Note: the PDK is modified. The flow below ran on ASAP7 with modified .lib files, in which the cells' delays, pin capacitances and power were randomly rescaled. The results are therefore not those of the original ASAP7. The other PDK files (.lef, .gds, wire RC) are unchanged.

**src/rtl/pipe_stage_reg.sv**
```systemverilog
// Parametrised lc3b inter-stage register: valid/ready handshake, flush bubble, saturating stall counter.
// Define PIPE_SKID_EN to add a skid entry so in_ready depends on registered state only.
module pipe_stage_reg #(
    parameter int PAYLOAD_W   = 128,
    parameter int STALL_CNT_W = 16
) (
    input  logic                   clk,
    input  logic                   reset,
    input  logic                   flush,
    input  logic                   in_valid,
    output logic                   in_ready,
    input  logic [PAYLOAD_W-1:0]   in_data,
    output logic                   out_valid,
    input  logic                   out_ready,
    output logic [PAYLOAD_W-1:0]   out_data,
    output logic [STALL_CNT_W-1:0] stall_cnt
);
    localparam logic [STALL_CNT_W-1:0] CNT_ONE = 1;

    logic                   out_valid_q, out_valid_d;
    logic [PAYLOAD_W-1:0]   out_data_q, out_data_d;
    logic [STALL_CNT_W-1:0] stall_cnt_q, stall_cnt_d;
    logic                   in_fire, out_fire;

    assign in_fire  = in_valid & in_ready;
    assign out_fire = out_valid_q & out_ready;

    // Flush does not clear the counter; a stalled flush cycle still counts.
    always_comb begin
        stall_cnt_d = stall_cnt_q;
        if (out_valid_q && !out_ready && (stall_cnt_q != '1)) begin
            stall_cnt_d = stall_cnt_q + CNT_ONE;
        end
    end

`ifdef PIPE_SKID_EN
    logic                 skid_valid_q, skid_valid_d;
    logic [PAYLOAD_W-1:0] skid_data_q, skid_data_d;

    assign in_ready = ~reset & ~flush & ~skid_valid_q;

    always_comb begin
        out_valid_d  = out_valid_q;
        out_data_d   = out_data_q;
        skid_valid_d = skid_valid_q;
        skid_data_d  = skid_data_q;
        if (flush) begin
            out_valid_d  = 1'b0;
            out_data_d   = '0;
            skid_valid_d = 1'b0;
            skid_data_d  = '0;
        end else if (!out_valid_q || out_fire) begin
            // Skid is older than anything upstream, so it drains first.
            if (skid_valid_q) begin
                out_valid_d  = 1'b1;
                out_data_d   = skid_data_q;
                skid_valid_d = 1'b0;
            end else if (in_fire) begin
                out_valid_d = 1'b1;
                out_data_d  = in_data;
            end else begin
                out_valid_d = 1'b0;
            end
        end else if (in_fire) begin
            skid_valid_d = 1'b1;
            skid_data_d  = in_data;
        end
    end

    always_ff @(posedge clk) begin
        if (reset) begin
            skid_valid_q <= 1'b0;
            skid_data_q  <= '0;
        end else begin
            skid_valid_q <= skid_valid_d;
            skid_data_q  <= skid_data_d;
        end
    end
`else
    assign in_ready = ~reset & ~flush & (~out_valid_q | out_ready);

    // NOTE: every signal driven here gets a default first so no path infers a latch.
    always_comb begin
        out_valid_d = out_valid_q;
        out_data_d  = out_data_q;
        if (flush) begin
            out_valid_d = 1'b0;
            out_data_d  = '0;
        end else if (in_fire) begin
            out_valid_d = 1'b1;
            out_data_d  = in_data;
        end else if (out_fire) begin
            out_valid_d = 1'b0;
        end
    end
`endif

    // NOTE: state uses non-blocking assignments so every register samples pre-edge values.
    // NOTE: the payload registers are reset too, because an all-zero payload is the NOP bubble.
    always_ff @(posedge clk) begin
        if (reset) begin
            out_valid_q <= 1'b0;
            out_data_q  <= '0;
            stall_cnt_q <= '0;
        end else begin
            out_valid_q <= out_valid_d;
            out_data_q  <= out_data_d;
            stall_cnt_q <= stall_cnt_d;
        end
    end

    assign out_valid = out_valid_q;
    assign out_data  = out_data_q;
    assign stall_cnt = stall_cnt_q;

endmodule

```
**config.mk**
```make
export PLATFORM = asap7
export DESIGN_NAME = pipe_stage_reg
export DESIGN_NICKNAME = d
export VERILOG_FILES = /design/src/rtl/pipe_stage_reg.sv
export SDC_FILE = /design/constraint.sdc
export NUM_CORES = 1
export LEC_CHECK = 0
export BC_NLDM_LIB_FILES = /design/modified/asap7sc7p5t_AO_RVT_FF_nldm_211120.lib /design/modified/asap7sc7p5t_INVBUF_RVT_FF_nldm_220122.lib /design/modified/asap7sc7p5t_OA_RVT_FF_nldm_211120.lib /design/modified/asap7sc7p5t_SIMPLE_RVT_FF_nldm_211120.lib /design/modified/asap7sc7p5t_SEQ_RVT_FF_nldm_220123.lib
export BUFFER_PORTS_ARGS = -buffer_cell BUFx2_ASAP7_75t_R
export CAP_MARGIN = 15
export CORE_MARGIN = 1.5
export CORE_UTILIZATION = 49
export CORNER = BC
export DETAILED_ROUTE_END_ITERATION = 7
export PLACE_DENSITY_LB_ADDON = 0.05
export SYNTH_ARGS = -nofsm -noshare
export SYNTH_HDL_FRONTEND = slang
export SYNTH_SLANG_ARGS = --single-unit
```
**constraint.sdc**
```tcl
# times in ps, capacitances in fF
create_clock -name clk -period 198 [get_ports clk]
set_input_delay 39.6 -clock clk [delete_from_list [all_inputs] [get_ports clk]]
set_output_delay 39.6 -clock clk [all_outputs]
set_load 10 [all_outputs]
```
**asap7_excerpts/config.mk**
```make
# From asap7/config.mk (excerpt)
# The design's config.mk overrides what is set with ?=.
export DONT_USE_CELLS          = *x1p*_ASAP7* *xp*_ASAP7*
export DONT_USE_CELLS          += SDF* ICG*
export MIN_ROUTING_LAYER       ?= M2
export MIN_CLK_ROUTING_LAYER   ?= M4
export MAX_ROUTING_LAYER       ?= M7
```
**asap7_excerpts/tech.lef**
```lef
# From asap7/lef/asap7_tech_1x_201209.lef (excerpt)
LAYER M1
  TYPE ROUTING ;
  DIRECTION VERTICAL ;
  PITCH 0.036 ;
  WIDTH 0.018 ;
END M1
LAYER M2
  TYPE ROUTING ;
  DIRECTION HORIZONTAL ;
  WIDTH 0.018 ;
  PITCH 0.045 0.036 ;
END M2
LAYER M3
  TYPE ROUTING ;
  DIRECTION VERTICAL ;
  PITCH 0.036 ;
  WIDTH 0.018 ;
END M3
LAYER M4
  TYPE ROUTING ;
  DIRECTION HORIZONTAL ;
  PITCH 0.048 ;
  WIDTH 0.024 ;
END M4
LAYER M5
  TYPE ROUTING ;
  DIRECTION VERTICAL ;
  PITCH 0.048 ;
  WIDTH 0.024 ;
END M5
LAYER M6
  TYPE ROUTING ;
  DIRECTION HORIZONTAL ;
  PITCH 0.064 ;
  WIDTH 0.032 ;
END M6
LAYER M7
  TYPE ROUTING ;
  DIRECTION VERTICAL ;
  PITCH 0.064 ;
  WIDTH 0.032 ;
  TYPE ROUTING ;
  DIRECTION VERTICAL ;
END M7
# From asap7/lef/asap7sc7p5t_28_R_1x_220121a.lef (excerpt)
SITE asap7sc7p5t
  CLASS CORE ;
  SIZE 0.054 BY 0.270 ;
END asap7sc7p5t
```
**asap7_excerpts/setRC.tcl**
```tcl
# From asap7/setRC.tcl (excerpt)
# kohm/um and fF/um, for estimates until the routed wires are extracted.
set_layer_rc -layer M2 -resistance 4.62311E-02 -capacitance 1.84542E-01
set_layer_rc -layer M3 -resistance 3.63251E-02 -capacitance 1.53955E-01
set_layer_rc -layer M4 -resistance 2.03083E-02 -capacitance 1.89434E-01
set_layer_rc -layer M5 -resistance 1.93005E-02 -capacitance 1.71593E-01
set_layer_rc -layer M6 -resistance 1.18619E-02 -capacitance 1.76146E-01
set_layer_rc -layer M7 -resistance 1.25311E-02 -capacitance 1.47030E-01
set_wire_rc -signal -resistance 3.23151E-02 -capacitance 1.73323E-01
set_wire_rc -clock -resistance 5.13971E-02 -capacitance 1.44549E-01
```
**asap7_excerpts/modified/cells.lib**
```liberty
/* modified .lib: these are not the original PDK's values */
/* An excerpt, not the whole library; the values are the modified ones that the flow read. It holds,
   for a selection of cell families, the type with the most total area after synthesis of the first
   run. It also covers part of the worst setup path after layout of the first run. Some of that
   path's arcs have their delay table, with only the index points near the path's slews and loads.
   Of an arc's conditions, only those that set its delay on the path are kept. Further tables are
   examples, with their first few index points only. All files have the units and conditions of the
   first. Other cells, attributes and tables are omitted. */
/* /design/modified/asap7sc7p5t_AO_RVT_FF_nldm_211120.lib (modified) */
library (asap7sc7p5t_AO_RVT_FF_nldm_211120) {
  delay_model : table_lookup;
  capacitive_load_unit (1,ff);
  leakage_power_unit : "1pW";
  time_unit : "1ps";
  voltage_unit : "1V";
  input_threshold_pct_fall : 50;
  input_threshold_pct_rise : 50;
  nom_voltage : 0.77;
  output_threshold_pct_fall : 50;
  output_threshold_pct_rise : 50;
  slew_lower_threshold_pct_fall : 10;
  slew_lower_threshold_pct_rise : 10;
  slew_upper_threshold_pct_fall : 90;
  slew_upper_threshold_pct_rise : 90;
  lu_table_template (delay_template_7x7_x1) {
    variable_1 : input_net_transition;
    variable_2 : total_output_net_capacitance;
  }
  power_lut_template (power_template_7x7_x1) {
    variable_1 : input_transition_time;
    variable_2 : total_output_net_capacitance;
  }
  cell (AO21x1_ASAP7_75t_R) {
    area : 0.08748;
    leakage_power () {
      value : 40.1874;
    }
    pin (Y) {
      direction : output;
      function : "(A1 * A2) + (B)";
      max_capacitance : 46.08;
      timing () {
        related_pin : "B";
        timing_sense : positive_unate;
        timing_type : combinational;
        when : "(!A1 * A2)";
        cell_rise (delay_template_7x7_x1) {
          index_1 ("5, 10");
          index_2 ("0.72, 1.44, 2.88");
          values ( \
            "9.20527, 11.1052, 14.5921", \
            "10.5303, 12.4052, 15.9031" \
          );
        }
      }
      internal_power () {
        related_pin : "B";
        when : "(!A1 * !A2)";
        rise_power (power_template_7x7_x1) {
          index_1 ("5, 10");
          index_2 ("0.72, 1.44, 2.88");
          values ( \
            "0.249126, 0.260846, 0.27101", \
            "0.237164, 0.246808, 0.257328" \
          );
        }
      }
    }
    pin (A1) {
      direction : input;
      capacitance : 0.620008;
    }
    pin (A2) {
      direction : input;
      capacitance : 0.634173;
    }
    pin (B) {
      direction : input;
      capacitance : 0.634463;
    }
  }
}
/* /design/modified/asap7sc7p5t_INVBUF_RVT_FF_nldm_220122.lib (modified) */
library (asap7sc7p5t_INVBUF_RVT_FF_nldm_211120) {
  lu_table_template (delay_template_7x7_x1) {
    variable_1 : input_net_transition;
    variable_2 : total_output_net_capacitance;
  }
  cell (BUFx2_ASAP7_75t_R) {
    area : 0.0729;
    leakage_power () {
      value : 42.6195;
    }
    pin (Y) {
      direction : output;
      function : "A";
      max_capacitance : 92.16;
    }
    pin (A) {
      direction : input;
      capacitance : 0.577042;
    }
  }
  cell (BUFx6f_ASAP7_75t_R) {
    area : 0.1458;
    pin (Y) {
      direction : output;
      function : "A";
      max_capacitance : 184.32;
      timing () {
        related_pin : "A";
        timing_sense : positive_unate;
        timing_type : combinational;
        cell_rise (delay_template_7x7_x1) {
          index_1 ("10, 20");
          index_2 ("23.04, 46.08, 92.16");
          values ( \
            "13.6502, 19.9052, 32.416", \
            "15.2102, 21.4781, 33.9274" \
          );
        }
      }
    }
    pin (A) {
      direction : input;
      capacitance : 1.33316;
    }
  }
  cell (INVx1_ASAP7_75t_R) {
    area : 0.04374;
    leakage_power () {
      value : 29.0284;
    }
    pin (Y) {
      direction : output;
      function : "!A";
      max_capacitance : 46.08;
      timing () {
        related_pin : "A";
        timing_sense : negative_unate;
        timing_type : combinational;
        cell_rise (delay_template_7x7_x1) {
          index_1 ("5, 10");
          index_2 ("0.72, 1.44");
          values ( \
            "4.32437, 5.96865", \
            "5.55498, 7.36882" \
          );
        }
      }
    }
    pin (A) {
      direction : input;
      capacitance : 0.676879;
    }
  }
}
/* /design/modified/asap7sc7p5t_OA_RVT_FF_nldm_211120.lib (modified) */
library (asap7sc7p5t_OA_RVT_FF_nldm_211120) {
  lu_table_template (delay_template_7x7_x1) {
    variable_1 : input_net_transition;
    variable_2 : total_output_net_capacitance;
  }
  cell (OAI21x1_ASAP7_75t_R) {
    area : 0.11664;
    leakage_power () {
      value : 64.1022;
    }
    pin (Y) {
      direction : output;
      function : "(!A1 * !A2) + (!B)";
      max_capacitance : 46.08;
      timing () {
        related_pin : "A1";
        timing_sense : negative_unate;
        timing_type : combinational;
        cell_rise (delay_template_7x7_x1) {
          index_1 ("5, 10");
          index_2 ("0.72, 1.44");
          values ( \
            "7.70034, 9.63544", \
            "9.22082, 11.1256" \
          );
        }
      }
    }
    pin (A1) {
      direction : input;
      capacitance : 1.61097;
    }
    pin (A2) {
      direction : input;
      capacitance : 1.4026;
    }
    pin (B) {
      direction : input;
      capacitance : 1.79256;
    }
  }
}
/* /design/modified/asap7sc7p5t_SIMPLE_RVT_FF_nldm_211120.lib (modified) */
library (asap7sc7p5t_SIMPLE_RVT_FF_nldm_250407) {
  lu_table_template (delay_template_7x7) {
    variable_1 : input_net_transition;
    variable_2 : total_output_net_capacitance;
  }
  power_lut_template (power_template_7x7) {
    variable_1 : input_transition_time;
    variable_2 : total_output_net_capacitance;
  }
  cell (AND3x1_ASAP7_75t_R) {
    area : 0.08748;
    cell_leakage_power : 27.7274;
    leakage_power () {
      value : 27.7274;
    }
    pin (Y) {
      direction : output;
      function : "(A * B * C)";
      max_capacitance : 46.08;
      timing () {
        related_pin : "C";
        timing_sense : positive_unate;
        timing_type : combinational;
        cell_rise (delay_template_7x7) {
          index_1 ("40, 80, 160, 320");
          index_2 ("0.72, 1.44");
          values ( \
            "13.267, 14.9834", \
            "14.9789, 16.7401", \
            "17.2916, 19.1775", \
            "20.1245, 22.2305" \
          );
        }
      }
      internal_power () {
        related_pin : "C";
        rise_power (power_template_7x7) {
          index_1 ("5, 10");
          index_2 ("0.72, 1.44, 2.88");
          values ( \
            "0.49249, 0.505864, 0.522003", \
            "0.477968, 0.491198, 0.507387" \
          );
        }
      }
    }
    pin (A) {
      direction : input;
      capacitance : 0.705588;
    }
    pin (B) {
      direction : input;
      capacitance : 0.661443;
    }
    pin (C) {
      direction : input;
      capacitance : 0.69705;
    }
  }
  cell (NAND2x1_ASAP7_75t_R) {
    area : 0.08748;
    cell_leakage_power : 35.7812;
    leakage_power () {
      value : 35.7812;
    }
    pin (Y) {
      direction : output;
      function : "(!A) + (!B)";
      max_capacitance : 46.08;
    }
    pin (A) {
      direction : input;
      capacitance : 1.19767;
    }
    pin (B) {
      direction : input;
      capacitance : 1.19941;
    }
  }
  cell (NAND2x2_ASAP7_75t_R) {
    area : 0.1458;
    pin (Y) {
      direction : output;
      function : "(!A) + (!B)";
      max_capacitance : 92.16;
      timing () {
        related_pin : "B";
        timing_sense : negative_unate;
        timing_type : combinational;
        cell_rise (delay_template_7x7) {
          index_1 ("5, 10, 20");
          index_2 ("2.88, 5.76");
          values ( \
            "6.66957, 9.82215", \
            "7.9331, 11.1007", \
            "10.2422, 13.7602" \
          );
        }
      }
    }
    pin (A) {
      direction : input;
      capacitance : 2.32999;
    }
    pin (B) {
      direction : input;
      capacitance : 2.46615;
    }
  }
  cell (NOR2x1_ASAP7_75t_R) {
    area : 0.08748;
    cell_leakage_power : 29.3587;
    leakage_power () {
      value : 29.3587;
    }
    pin (Y) {
      direction : output;
      function : "(!A * !B)";
      max_capacitance : 46.08;
      timing () {
        related_pin : "A";
        timing_sense : negative_unate;
        timing_type : combinational;
        cell_rise (delay_template_7x7) {
          index_1 ("5, 10");
          index_2 ("0.72, 1.44");
          values ( \
            "7.00172, 8.95111", \
            "8.25938, 10.271" \
          );
        }
      }
    }
    pin (A) {
      direction : input;
      capacitance : 1.39448;
    }
    pin (B) {
      direction : input;
      capacitance : 1.41336;
    }
  }
  cell (OR2x2_ASAP7_75t_R) {
    area : 0.08748;
    pin (Y) {
      direction : output;
      function : "(A) + (B)";
      max_capacitance : 92.16;
      timing () {
        related_pin : "A";
        timing_sense : positive_unate;
        timing_type : combinational;
        cell_fall (delay_template_7x7) {
          index_1 ("10, 20, 40, 80");
          index_2 ("5.76, 11.52");
          values ( \
            "17.7843, 23.0563", \
            "19.4131, 24.6948", \
            "22.0656, 27.4039", \
            "25.8903, 31.3347" \
          );
        }
      }
    }
    pin (A) {
      direction : input;
      capacitance : 0.62579;
    }
    pin (B) {
      direction : input;
      capacitance : 0.623526;
    }
  }
  cell (OR4x1_ASAP7_75t_R) {
    area : 0.10206;
    cell_leakage_power : 47.1202;
    leakage_power () {
      value : 47.1202;
    }
    pin (Y) {
      direction : output;
      function : "(A) + (B) + (C) + (D)";
      max_capacitance : 46.08;
    }
    pin (A) {
      direction : input;
      capacitance : 0.716054;
    }
    pin (B) {
      direction : input;
      capacitance : 0.668873;
    }
    pin (C) {
      direction : input;
      capacitance : 0.667444;
    }
    pin (D) {
      direction : input;
      capacitance : 0.687183;
    }
  }
  cell (XNOR2x2_ASAP7_75t_R) {
    area : 0.16038;
    cell_leakage_power : 137.385;
    leakage_power () {
      value : 137.385;
    }
    pin (Y) {
      direction : output;
      function : "(A * B) + (!A * !B)";
      max_capacitance : 92.16;
      timing () {
        related_pin : "A";
        timing_sense : non_unate;
        timing_type : combinational;
        cell_rise (delay_template_7x7) {
          index_1 ("5, 10");
          index_2 ("1.44, 2.88");
          values ( \
            "17.0029, 18.8622", \
            "17.9504, 19.8141" \
          );
        }
      }
    }
    pin (A) {
      direction : input;
      capacitance : 1.38527;
    }
    pin (B) {
      direction : input;
      capacitance : 1.29836;
    }
  }
}
/* /design/modified/asap7sc7p5t_SEQ_RVT_FF_nldm_220123.lib (modified) */
library (asap7sc7p5t_SEQ_RVT_FF_nldm_220123) {
  lu_table_template (delay_template_7x7) {
    variable_1 : input_net_transition;
    variable_2 : total_output_net_capacitance;
  }
  power_lut_template (passive_power_template_7x1) {
    variable_1 : input_transition_time;
  }
  cell (DFFHQNx1_ASAP7_75t_R) {
    area : 0.2916;
    leakage_power () {
      value : 81.3769;
    }
    pin (QN) {
      direction : output;
      function : "IQN";
      max_capacitance : 46.08;
      timing () {
        related_pin : "CLK";
        timing_sense : non_unate;
        timing_type : rising_edge;
        cell_fall (delay_template_7x7) {
          index_1 ("5, 10, 20");
          index_2 ("1.44, 2.88, 5.76, 11.52");
          values ( \
            "27.9154, 32.4211, 39.3319, 50.8584", \
            "29.1073, 33.6141, 40.5241, 52.0392", \
            "31.2258, 35.7278, 42.6401, 54.1788" \
          );
        }
      }
    }
    pin (CLK) {
      direction : input;
      capacitance : 0.678613;
      internal_power () {
        when : "(!D * !QN)";
        fall_power (passive_power_template_7x1) {
          index_1 ("5, 10, 20");
          values ( \
            "0.956219, 0.9485, 0.941631" \
          );
        }
      }
    }
    pin (D) {
      direction : input;
      capacitance : 0.807755;
    }
    ff (IQN,IQNN) {
      clocked_on : "CLK";
      next_state : "!D";
    }
  }
}
```
Results with the modified .lib:
### The excerpt's cells in the synthesized netlist of the first run

Instances and area
* DFFHQNx1: count 145, total area 42.282 um^2
* AND3x1: count 138, total area 12.072 um^2
* AO21x1: count 132, total area 11.547 um^2
* INVx1: count 147, total area 6.430 um^2
* BUFx2: count 44, total area 3.208 um^2
* XNOR2x2: count 4, total area 0.642 um^2
* NAND2x1: count 6, total area 0.525 um^2
* OR4x1: count 5, total area 0.510 um^2
* OAI21x1: count 4, total area 0.467 um^2
* NOR2x1: count 5, total area 0.437 um^2
* OR2x2: count 2, total area 0.175 um^2
* BUFx6f: count 1, total area 0.146 um^2
* other types (12): count 23, total area 2.449 um^2
* total: count 656, total area 80.890 um^2

### Slew, load and delay along the final worst setup path of the first run

Extracted parasitics: loads include the wires, and delays are computed at the effective capacitance, not at the whole load.

* path kind: register to register
* clock arrival at the launching flip-flop: 35.1 ps

Arc by arc
* DFFHQNx1: arc CLK to QN, transitions rise to fall, input wire delay 0.0 ps, slew at the input 7.7 ps, load capacitance 3.02 fF, arc delay 33.3 ps, output arrival 68.4 ps
* OR2x2: arc A to Y, transitions fall to fall, input wire delay 0.2 ps, slew at the input 20.2 ps, load capacitance 8.16 fF, arc delay 21.1 ps, output arrival 89.7 ps
* AND2x2: arc A to Y, transitions fall to fall, input wire delay 0.2 ps, slew at the input 19.2 ps, load capacitance 3.09 fF, arc delay 14.0 ps, output arrival 104.0 ps
* NAND2x2: arc B to Y, transitions fall to rise, input wire delay 0.2 ps, slew at the input 7.4 ps, load capacitance 5.21 fF, arc delay 9.6 ps, output arrival 113.8 ps
* BUFx6f: arc A to Y, transitions rise to rise, input wire delay 0.5 ps, slew at the input 16.8 ps, load capacitance 57.12 fF, arc delay 11.4 ps, output arrival 125.7 ps
* AND3x1: arc C to Y, transitions rise to rise, input wire delay 35.5 ps, slew at the input 113.0 ps, load capacitance 0.77 fF, arc delay 16.0 ps, output arrival 177.2 ps
* AO21x1: arc B to Y, transitions rise to rise, input wire delay 0.1 ps, slew at the input 7.5 ps, load capacitance 1.00 fF, arc delay 10.6 ps, output arrival 187.9 ps

* arrival time: 187.9 ps
* data required time: 223.7 ps
* setup slack: 35.7 ps

Results with the modified .lib:
==> results by group, run 1 <==
Synthesis
  – Post-Syn Area per Cell: 0.123 sq um
  – Syn Nets: 789
  – Post-synthesis register bit count: 145
  – Syn Inst Count: 656
  – Synth cell types: 24
  – Seq/Total Area, Yosys: 52.3%
  – Synth warnings: 1
  – Mapped Area: 80.9 sq um

Clock network
  – H-tree Lvls: 4
  – Num CTS Buffers: 17
  – Worst-path clk slew: 10 ps
  – CTS tree: built
  – Hold-fix buffers at CTS: 0
  – Post CTS Setup Buffer Count: 0
  – CTS Root Cell: BUFx4
  – Later-pin clock latency in the skew report: 36 ps
  – Buffers from clock root to sink, at most: 2
  – Post-cts resize count: 0
  – Clock sink total: 145

Cells and area
  – Storage cell area: 42.3 sq um
  – Share of post-route cells with drive strength above 1: 36.6%
  – Most frequent cells in the layout: 278 x BUFx2, 148 x INVx1, 145 x DFFHQNx1, 137 x AND3x1, 132 x AO21x1
  – Fillers: 936
  – Nets: 1050
  – Antenna cells: 0
  – Area of the multi-input gates: 28.9 sq um
  – Most common cell after layout, fill and taps aside: BUFx2
  – Area Overhead vs Synth: 32.9%

Timing
  – Max_slew headroom: 49.0%
  – Final TNS setup: 0 ps
  – Clock Skew: 2.89 ps
  – Minimum clock period after layout: 162 ps
  – Fmax: 6160 MHz
  – Setup violators final: 0
  – Hold Vio Cnt, Final: 0
  – Worst slew pin tran: 163 ps
  – Final Cycle Share: 82.0%
  – Pins over their slew limit: 0
  – PnR worst setup slack: 35.7 ps
  – RSZ-0062 raised after global routing: false

Route
  – Routed Antenna Nets: 0
  – Vias: 6494
  – Initial DRC Count: 204
  – Total Routed Length: 2100 um
  – Total iterations of the first detailed-routing run: 4
  – DR WL/cell: 2.05 um
  – Remaining routing DRC violations: 0
  – DR vias/cell: 6.35

Critical path
  – Buffers plus inverters on the worst setup path: 1
  – Startpoint Class: flip-flop
  – Max FO, Critical Path: 67
  – Critical path cell sequence: OR2x2 > AND2x2 > NAND2x2 > BUFx6f > AND3x1 > AO21x1
  – Critical path class: reg -> reg
  – Slowest CP cell: DFFHQNx1
  – Worst Path Required: 224 ps
  – Critical path capture point type: flip-flop
  – Delay-heaviest family, CP: simple AND/OR/NAND/NOR gates
  – CP arrival: 188 ps
  – Largest stage delay on the critical path: 33 ps

Run
  – Max-cap viol count: 0

GRT
  – Vias in the first global route: 6158
  – Tot GR Track Use: 9.94%
  – Largest net degree at the start of global routing: 130
  – GRT Residual Overflow: 0
  – Global-route wire length before repair: 3130 um

Pwr
  – Leakage: 37.5 nW
  – PD cells: 36500 nW/um^2
  – Pwr Total: 0.00392 W
  – Peak supply drop: 17.1 mV

Die
  – Starting density of the core: 49.8%
  – I/O pin count: 279
  – Core area: 162 sq um
  – Core Rows: 47
  – Die H: 15.8 um
  – Die Wd: 15.8 um
  – Die ar.: 251 sq um

Hold path
  – Hold Crit Class: in -> reg

Placed design
  – GP Congestion: 0.569
  – Pre-CTS setup slack: 36.1 ps
  – Hpwl dp: 1590 um
  – Number of port buffers: 278

Run status
  – Outcome: finished, final reports clean
[where the power goes]
part	leakage, nW	total, W	internal (W)	switching [W]
Combinational	21.9	0.000484	0.000237	0.000247
Clock	2.75	0.00190	0.00138	0.000525
Sequential	12.8	0.00154	0.00153	0.0000112
[flip-flops by register name, summed over array words and instances (netlist names)]
name       count
stall_cnt     16
out_valid      1
out_data     128
[synthesized netlist by cell type]
cell      instances  share of area [%]
OR3x1             5               0.54
NOR2x1            5               0.54
OR3x4             1               0.16
DFFHQNx1        145                 52
OR4x1             5               0.63
BUFx3             1               0.11
AND2x2            5               0.54
XNOR2x2           4               0.79
OA211x2           1               0.14
AOI21x1           1               0.14
OR2x2             2               0.22
INVx1           147                7.9
OA21x2            2               0.25
AO21x2            2               0.25
AO21x1          132                 14
BUFx2            44                4.0
AND3x1          138                 15
BUFx6f            1               0.18
NOR3x1            1               0.20
OR5x1             1               0.14
AOI221x1          1               0.25
NAND2x1           6               0.65
OAI21x1           4               0.58
OR4x2             2               0.29
[worst paths after layout]
kind                              startpoint                         end  depth (start not counted)  slack (ps)
setup / recovery      out_valid$_SDFFE_PP0P_   out_data[55]$_SDFFE_PP0P_                          6          36
hold / removal                  in_data[103]  out_data[103]$_SDFFE_PP0P_                          2          13
setup reg to reg      out_valid$_SDFFE_PP0P_   out_data[55]$_SDFFE_PP0P_                          6          36
hold reg to reg   stall_cnt[13]$_SDFFE_PP0P_  stall_cnt[13]$_SDFFE_PP0P_                          1          34
[through the flow]
step	std cells	util [%]	hold slack, ps	instance area (sq um)
floorplan	656	-	31.7	80.9
global placement	992	62.7	33.6	102
detailed placement	992	62.7	33.3	102
CTS	1023	66.2	11.6	108
global route	1023	66.2	10.8	108
finish	1023	66.2	13.4	108
[layer usage]
layer	vias to the layer above	GRT usage (%)	wire (um)
M3	491	17.5	873
M4	181	6.62	324
M7	-	0	0
M1	2615	-	-
M6	0	0	0
M5	0	6.19	218
M2	3207	19.2	683
[area by class of cell]
class	instances	area share, %
Clock inverter	10	0.936
Multi-Input combinational cell	318	26.8
Sequential cell	145	39.3
Clock buffer	21	4.38
Tap cell	94	2.55
Inverter	147	5.98
Timing Repair Buffer	288	20.0
[worst reg2reg max path: stages, from the launching register on]
cell	delay [ps]
DFFHQNx1	33
OR2x2	21
AND2x2	14
NAND2x2	10
BUFx6f	12
AND3x1	52
AO21x1	11
[logic make-up after synthesis]
kind of cell	share of synthesized area, %
AOI/OAI and AO/OA	15.9
buffers and inverters	12.2
and+or+nand+nor	18.8
DFF	52.3
xor gates and xnor gates	0.793
No activity file was read; power rests on OpenSTA's default activity.
==> run 2: changes to the inputs <==
Clock period 198 ps to 160 ps, I/O delays scaled along.
Results with the modified .lib:
==> run 2 against run 1 <==
Sequential power is 23% higher. Sequential share of layout area is 0.35 points lower. Non-clock buffer count is 11 higher. Via count is 2.3% higher. Global-route usage is 0.15 points higher. Clock skew is 0.61 ps higher. Design area is 0.89% higher. Total power is 22% higher. Hold slack worse by 8.3 ps. Clock power is 20% higher. Core utilization is 0.59 points higher. Critical path depth is 3 lower.
==> results by group, run 2 (same netlist as run 1, synthesis figures left out) <==
Critical path
  – Critical path class: reg -> out (was reg -> reg)
  – Reg2reg end: stall_cnt[11]$_SDFFE_PP0P_ (was out_data[55]$_SDFFE_PP0P_)
  – Buffers plus inverters on the worst setup path: 1 (unchanged)
  – Reg2Reg Launch Point: stall_cnt[3]$_SDFFE_PP0P_ (was out_valid$_SDFFE_PP0P_)
  – Worst Path Required: 128 ps (was 224 ps)
  – R2R cell count: 5 (was 6)
  – Largest stage delay on the critical path: 34 ps (was 33 ps)
  – Delay-heaviest family, CP: simple AND/OR/NAND/NOR gates (unchanged)
  – Max FO, Critical Path: 10 (was 67)
  – Critical path cell sequence: OR2x2 > AND2x2 > BUFx2 (was OR2x2 > AND2x2 > NAND2x2 > BUFx6f > AND3x1 > AO21x1)
  – Reg2reg setup slack: 15 ps (was 36 ps)
  – CP arrival: 122 ps (was 188 ps)
  – Slowest CP cell: DFFHQNx1 (unchanged)
  – Startpoint Class: flip-flop (unchanged)
  – Critical path capture point type: output pin (was flip-flop)

Pwr
  – Clock Power Share: 47.6% (was 48.5%)
  – Internal: 0.00382 W (was 0.00314 W)
  – Peak supply drop: 19.8 mV (was 17.1 mV)
  – Combinational power share: 12.7% (was 12.3%)
  – Psw: 0.000972 W (was 0.000783 W)
  – PD cells: 44100 nW/um^2 (was 36500 nW/um^2)
  – Part of the power in registers: 39.7% (was 39.2%)
  – Switching part of the total: 20.3% (was 20.0%)
  – Leakage: 38.6 nW (was 37.5 nW)

Hold path
  – Hold Crit Start: reset (was in_data[103])
  – Hold Path End: stall_cnt[11]$_SDFFE_PP0P_ (was out_data[103]$_SDFFE_PP0P_)
  – Number of cells on the worst hold path: 2 (unchanged)
  – Hold Crit Class: in -> reg (unchanged)

Clock network
  – Hold-fix buffers at CTS: 0 (unchanged)
  – H-tree Lvls: 4 (unchanged)
  – CTS tree: built (unchanged)
  – Clock sink total: 145 (unchanged)
  – Post-cts resize count: 0 (unchanged)
  – Buffers from clock root to sink, at most: 2 (unchanged)
  – Later-pin clock latency in the skew report: 37 ps (was 36 ps)
  – Worst-path clk slew: 9 ps (was 10 ps)
  – Num CTS Buffers: 17 (unchanged)
  – CTS Root Cell: BUFx4 (unchanged)
  – Post CTS Setup Buffer Count: 0 (unchanged)

Route
  – Initial DRC Count: 242 (was 204)
  – DR vias/cell: 6.42 (was 6.35)
  – DR WL/cell: 2.06 um (was 2.05 um)
  – Routed Antenna Nets: 0 (unchanged)
  – Total Routed Length: 2140 um (was 2100 um)
  – Vias: 6642 (was 6494)
  – Total iterations of the first detailed-routing run: 4 (unchanged)
  – Remaining routing DRC violations: 0 (unchanged)

Placed design
  – GP Congestion: 0.566 (was 0.569)
  – Dpl cells: 1003 (was 992)
  – Number of port buffers: 278 (unchanged)
  – Hpwl dp: 1650 um (was 1590 um)

Die
  – Die H: 15.8 um (unchanged)
  – Core Rows: 47 (unchanged)
  – Die ar.: 251 sq um (unchanged)
  – I/O pin count: 279 (unchanged)
  – Core area: 162 sq um (unchanged)
  – Die Wd: 15.8 um (unchanged)
  – Starting density of the core: 49.8% (unchanged)

Cells and area
  – Nets: 1061 (was 1050)
  – Antenna cells: 0 (unchanged)
  – Max reg flops: 128 (unchanged)
  – Layout Utilization: 66.8% (was 66.2%)
  – Most common cell after layout, fill and taps aside: BUFx2 (unchanged)
  – Finished Layout Cells: 1035 (was 1023)
  – Most frequent cells in the layout: 278 x BUFx2, 148 x INVx1, 145 x DFFHQNx1, 137 x AND3x1, 132 x AO21x1 (unchanged)
  – Share of post-route cells with drive strength above 1: 37.4% (was 36.6%)
  – Area Overhead vs Synth: 34.1% (was 32.9%)

Run
  – Max-cap viol count: 0 (unchanged)

Timing
  – Pins over their slew limit: 0 (unchanged)
  – Hold Vio Cnt, Final: 0 (unchanged)
  – RSZ-0062 raised after global routing: false (unchanged)
  – Max_slew headroom: 62.1% (was 49.0%)
  – Worst slew pin tran: 121 ps (was 163 ps)
  – Clock Skew: 3.50 ps (was 2.89 ps)
  – Setup violators final: 0 (unchanged)
  – Final TNS setup: 0 ps (unchanged)
  – Fmax: 6490 MHz
  – Final Cycle Share: 96.3%
  – Minimum clock period after layout: 154 ps

GRT
  – Global-route wire length before repair: 3190 um (was 3130 um)
  – Tot GR Track Use: 10.1% (was 9.94%)
  – Vias in the first global route: 6382 (was 6158)
  – Largest net degree at the start of global routing: 67 (was 130)
  – GRT Residual Overflow: 0 (unchanged)

Run status
  – Outcome: finished, final reports clean (unchanged)
==> run 2: cell count changes in the layout (fill, tap and decap cells not counted), sizes merged <==
| cell | change |
|---|---|
| BUF | +11 |
| CKINVDC | -1 |
| INV | +2 |
==> run 2: final cells by class <==
class | count | area, sq um
Clock inverter | 11 | 0.860
Fill cell | 869 | 53.9
Sequential cell | 145 | 42.3
Inverter | 147 | 6.43
Tap cell | 94 | 2.74
Multi-Input combinational cell | 318 | 28.9
Clock buffer | 21 | 4.51
Timing Repair Buffer | 299 | 22.8
==> run 2: power groups by stage <==
| stage | registers [W] | logic, W | clock network, W |
|---|---|---|---|
| 2_1_floorplan | 0.00194 | 0.000370 | 0 |
| 3_3_place_gp | 0.00194 | 0.000607 | 0 |
| 3_5_place_dp | 0.00194 | 0.000610 | 0 |
| 4_1_cts | 0.00191 | 0.000611 | 0.00229 |
| 5_1_grt | 0.00190 | 0.000624 | 0.00233 |
| 6_report | 0.00190 | 0.000609 | 0.00228 |
==> run 2: through the flow <==
| stage | hold slack, ps | setup slack [ps] | instance area [sq um] | total power, W |
|---|---|---|---|---|
| 2_1_floorplan | 30.6 | 14.3 | 80.9 | 0.00231 |
| 3_3_place_gp | 33.7 | 17.9 | 103 | 0.00255 |
| 3_5_place_dp | 34.0 | 16.6 | 103 | 0.00255 |
| 4_1_cts | 4.85 | 5.70 | 108 | 0.00481 |
| 5_1_grt | 3.33 | 0.463 | 108 | 0.00486 |
| 6_report | 5.12 | 5.97 | 108 | 0.00479 |
==> run 2: worst max-delay path by stage <==
| stage | from | to | slack (ps) | cells past startpoint |
|---|---|---|---|---|
| after floorplan | stall_cnt[1]$_SDFFE_PP0P_ | stall_cnt[3]$_SDFFE_PP0P_ | 14 | 6 |
| after global placement | stall_cnt[11]$_SDFFE_PP0P_ | stall_cnt[3]$_SDFFE_PP0P_ | 18 | 5 |
| after detailed placement | stall_cnt[3]$_SDFFE_PP0P_ | stall_cnt[11]$_SDFFE_PP0P_ | 17 | 5 |
| after CTS | out_valid$_SDFFE_PP0P_ | in_ready | 6 | 3 |
| after global routing | out_valid$_SDFFE_PP0P_ | in_ready | 0.5 | 3 |
| final | out_valid$_SDFFE_PP0P_ | in_ready | 6 | 3 |
==> run 2: metal layers <==
metal	track usage [%]	up-vias	wire length [um]	share of wire (%)
M4	6.02	172	291	14
M5	6.11	2	223	10
M3	18.0	516	887	42
M1	-	2638	-	-
M6	0	2	0	0
M7	0	-	0	0
M2	20.1	3312	735	34
==> run 2: worst reg2reg max path, stage delays in order (launching register included) <==
cell	delay, ps
DFFHQNx1	35
OR4x1	27
OR2x2	16
OR4x1	27
OR3x1	20
AOI221x1	11
==> run 3: changes to the inputs <==
Settings changed: HOLD_SLACK_MARGIN from default to 12.0.
Results with the modified .lib:
==> run 3 against run 2 <==
Critical path depth did not move. Via count rose by 15%. Flip-flop and latch count did not move. Die area did not move. First-iteration DRC count fell by 14%. Register-to-register slack barely moved. Cell count rose by 19%. Hold slack improved by 8.2 ps. Sequential share of layout area fell by 4.5 points. Total power rose by 4.0%. Global-route usage rose by 0.56 points. Count of clock-buffer cells in the layout did not move. Largest cell class unchanged.
==> results by group, run 3 (same netlist as run 1, synthesis figures left out) <==
Timing
  – Pins over their slew limit: 0 (unchanged)
  – Max_slew headroom: 49.6% (was 62.1%)
  – Clock Skew: 3.64 ps (was 3.50 ps)
  – Minimum clock period after layout: 155 ps (was 154 ps)
  – RSZ-0062 raised after global routing: false (unchanged)
  – Hold Vio Cnt, Final: 0 (unchanged)
  – Final Cycle Share: 96.9% (was 96.3%)
  – Final TNS setup: 0 ps (unchanged)
  – Worst slew pin tran: 161 ps (was 121 ps)
  – Min Hold Slack: 13.3 ps (was 5.12 ps)
  – Fmax: 6450 MHz (was 6490 MHz)
  – Setup violators final: 0 (unchanged)

Clock network
  – Post-cts resize count: 0 (unchanged)
  – Later-pin clock latency in the skew report: 36 ps (was 37 ps)
  – CTS tree: built (unchanged)
  – Clock sink total: 145 (unchanged)
  – Post CTS Setup Buffer Count: 0 (unchanged)
  – Num CTS Buffers: 17 (unchanged)
  – CTS Root Cell: BUFx4 (unchanged)
  – Buffers from clock root to sink, at most: 2 (unchanged)
  – H-tree Lvls: 4 (unchanged)
  – Hold-fix buffers at CTS: 131 (was 0)
  – Worst-path clk slew: 9 ps (about the same)

Cells and area
  – Most common cell after layout, fill and taps aside: BUFx2 (unchanged)
  – Most frequent cells in the layout: 470 x BUFx2, 148 x INVx1, 145 x DFFHQNx1, 137 x AND3x1, 132 x AO21x1 (was 278 x BUFx2, 148 x INVx1, 145 x DFFHQNx1, 137 x AND3x1, 132 x AO21x1)
  – Fillers: 758 (was 869)
  – Share of post-route cells with drive strength above 1: 48.0% (was 37.4%)
  – Storage cell area: 42.3 sq um (unchanged)
  – Max reg flops: 128 (unchanged)
  – Area of the multi-input gates: 28.9 sq um (unchanged)
  – Nets: 1253 (was 1061)
  – Antenna cells: 0 (unchanged)
  – Area Overhead vs Synth: 51.4% (was 34.1%)

Route
  – Vias: 7666 (was 6642)
  – Total Routed Length: 2390 um (was 2140 um)
  – Total iterations of the first detailed-routing run: 4 (unchanged)
  – Remaining routing DRC violations: 0 (unchanged)
  – DR WL/cell: 1.95 um (was 2.06 um)
  – Initial DRC Count: 207 (was 242)
  – DR vias/cell: 6.25 (was 6.42)
  – Routed Antenna Nets: 0 (unchanged)

Placed design
  – Hpwl dp: 1650 um (unchanged)
  – GP Congestion: 0.566 (unchanged)
  – Number of port buffers: 278 (unchanged)

Die
  – Die ar.: 251 sq um (unchanged)
  – I/O pin count: 279 (unchanged)
  – Die Wd: 15.8 um (unchanged)
  – Core area: 162 sq um (unchanged)
  – Die H: 15.8 um (unchanged)
  – Core Rows: 47 (unchanged)
  – Starting density of the core: 49.8% (unchanged)

Hold path
  – Hold Crit Class: in -> reg (unchanged)

Critical path
  – Critical path class: reg -> out (unchanged)
  – CP arrival: 123 ps (was 122 ps)
  – Critical path capture point type: output pin (unchanged)
  – Largest stage delay on the critical path: 34 ps (about the same)
  – Critical path cell sequence: OR2x2 > AND2x2 > BUFx2 (unchanged)
  – Startpoint Class: flip-flop (unchanged)
  – Worst Path Required: 128 ps (about the same)
  – Max FO, Critical Path: 10 (unchanged)
  – Slowest CP cell: DFFHQNx1 (unchanged)

GRT
  – M2 usage: 21.1% (was 20.1%)
  – Global-route wire length before repair: 3410 um (was 3190 um)
  – M4 Resource Use GR: 5.78% (was 6.02%)
  – GRT Residual Overflow: 0 (unchanged)
  – Tot GR Track Use: 10.7% (was 10.1%)
  – Vias in the first global route: 7038 (was 6382)
  – Largest net degree at the start of global routing: 67 (unchanged)
  – GR peak layer: M2 (unchanged)
  – M3 Track Usage GR: 20.9% (was 18.0%)

Run status
  – Outcome: finished, final reports clean (unchanged)

Run
  – Max-cap viol count: 0 (unchanged)

Pwr
  – PD cells: 40700 nW/um^2 (was 44100 nW/um^2)
  – Peak supply drop: 19.9 mV (was 19.8 mV)
  – Leakage: 42.7 nW (was 38.6 nW)
## run 3: area by class of cell
cell class | count | area share [%]
tap | 94 | 2.24
sequential | 145 | 34.5
timing repair buffer | 491 | 30.0
clock buffer | 21 | 3.68
multi-input combinational | 318 | 23.6
inverter | 147 | 5.25
clock inverter | 11 | 0.702
## run 3: per-stage QoR
step                      utilization [%]  setup WS (ps)  power (W)  instance area (sq um)  cells
after floorplan                         -           14.3    0.00231                   80.9    656
after global placement               63.5           17.9    0.00255                    103   1003
after detailed placement             63.5           16.6    0.00255                    103   1003
after CTS                            72.7           5.70    0.00493                    118   1166
after global routing                 75.4          0.469    0.00505                    122   1227
final                                75.4           5.03    0.00498                    122   1227
## run 3: layer usage
metal | routed length [um] | share of wire, %
M2 | 767 | 32
M3 | 1100 | 46
M4 | 341 | 14
M5 | 184 | 7.7
M6 | 0 | 0
M7 | 0 | 0
## run 3: report_power, final
group | leakage [nW] | switching [W] | internal (W)
Combinational | 27.2 | 0.000341 | 0.000459
Clock | 2.67 | 0.000654 | 0.00163
Sequential | 12.8 | 0.0000138 | 0.00189
Total | 42.7 | 0.00101 | 0.00397
## run 3: path summary, 6_finish.rpt
kind | from | end | slack, ps | cells after the start
max | out_valid$_SDFFE_PP0P_ | in_ready | 5 | 3
min | in_data[29] | out_data[29]$_SDFFE_PP0P_ | 13 | 3
max reg2reg | out_valid$_SDFFE_PP0P_ | out_data[56]$_SDFFE_PP0P_ | 14 | 6
min reg2reg | stall_cnt[13]$_SDFFE_PP0P_ | stall_cnt[13]$_SDFFE_PP0P_ | 34 | 1
## run 3: worst max-delay path, delay by kind of cell (launching register included)
family,cells,cell delay (ps)
AND/OR/NAND/NOR,2,35
flip-flops,1,34
buffers and inverters,1,15
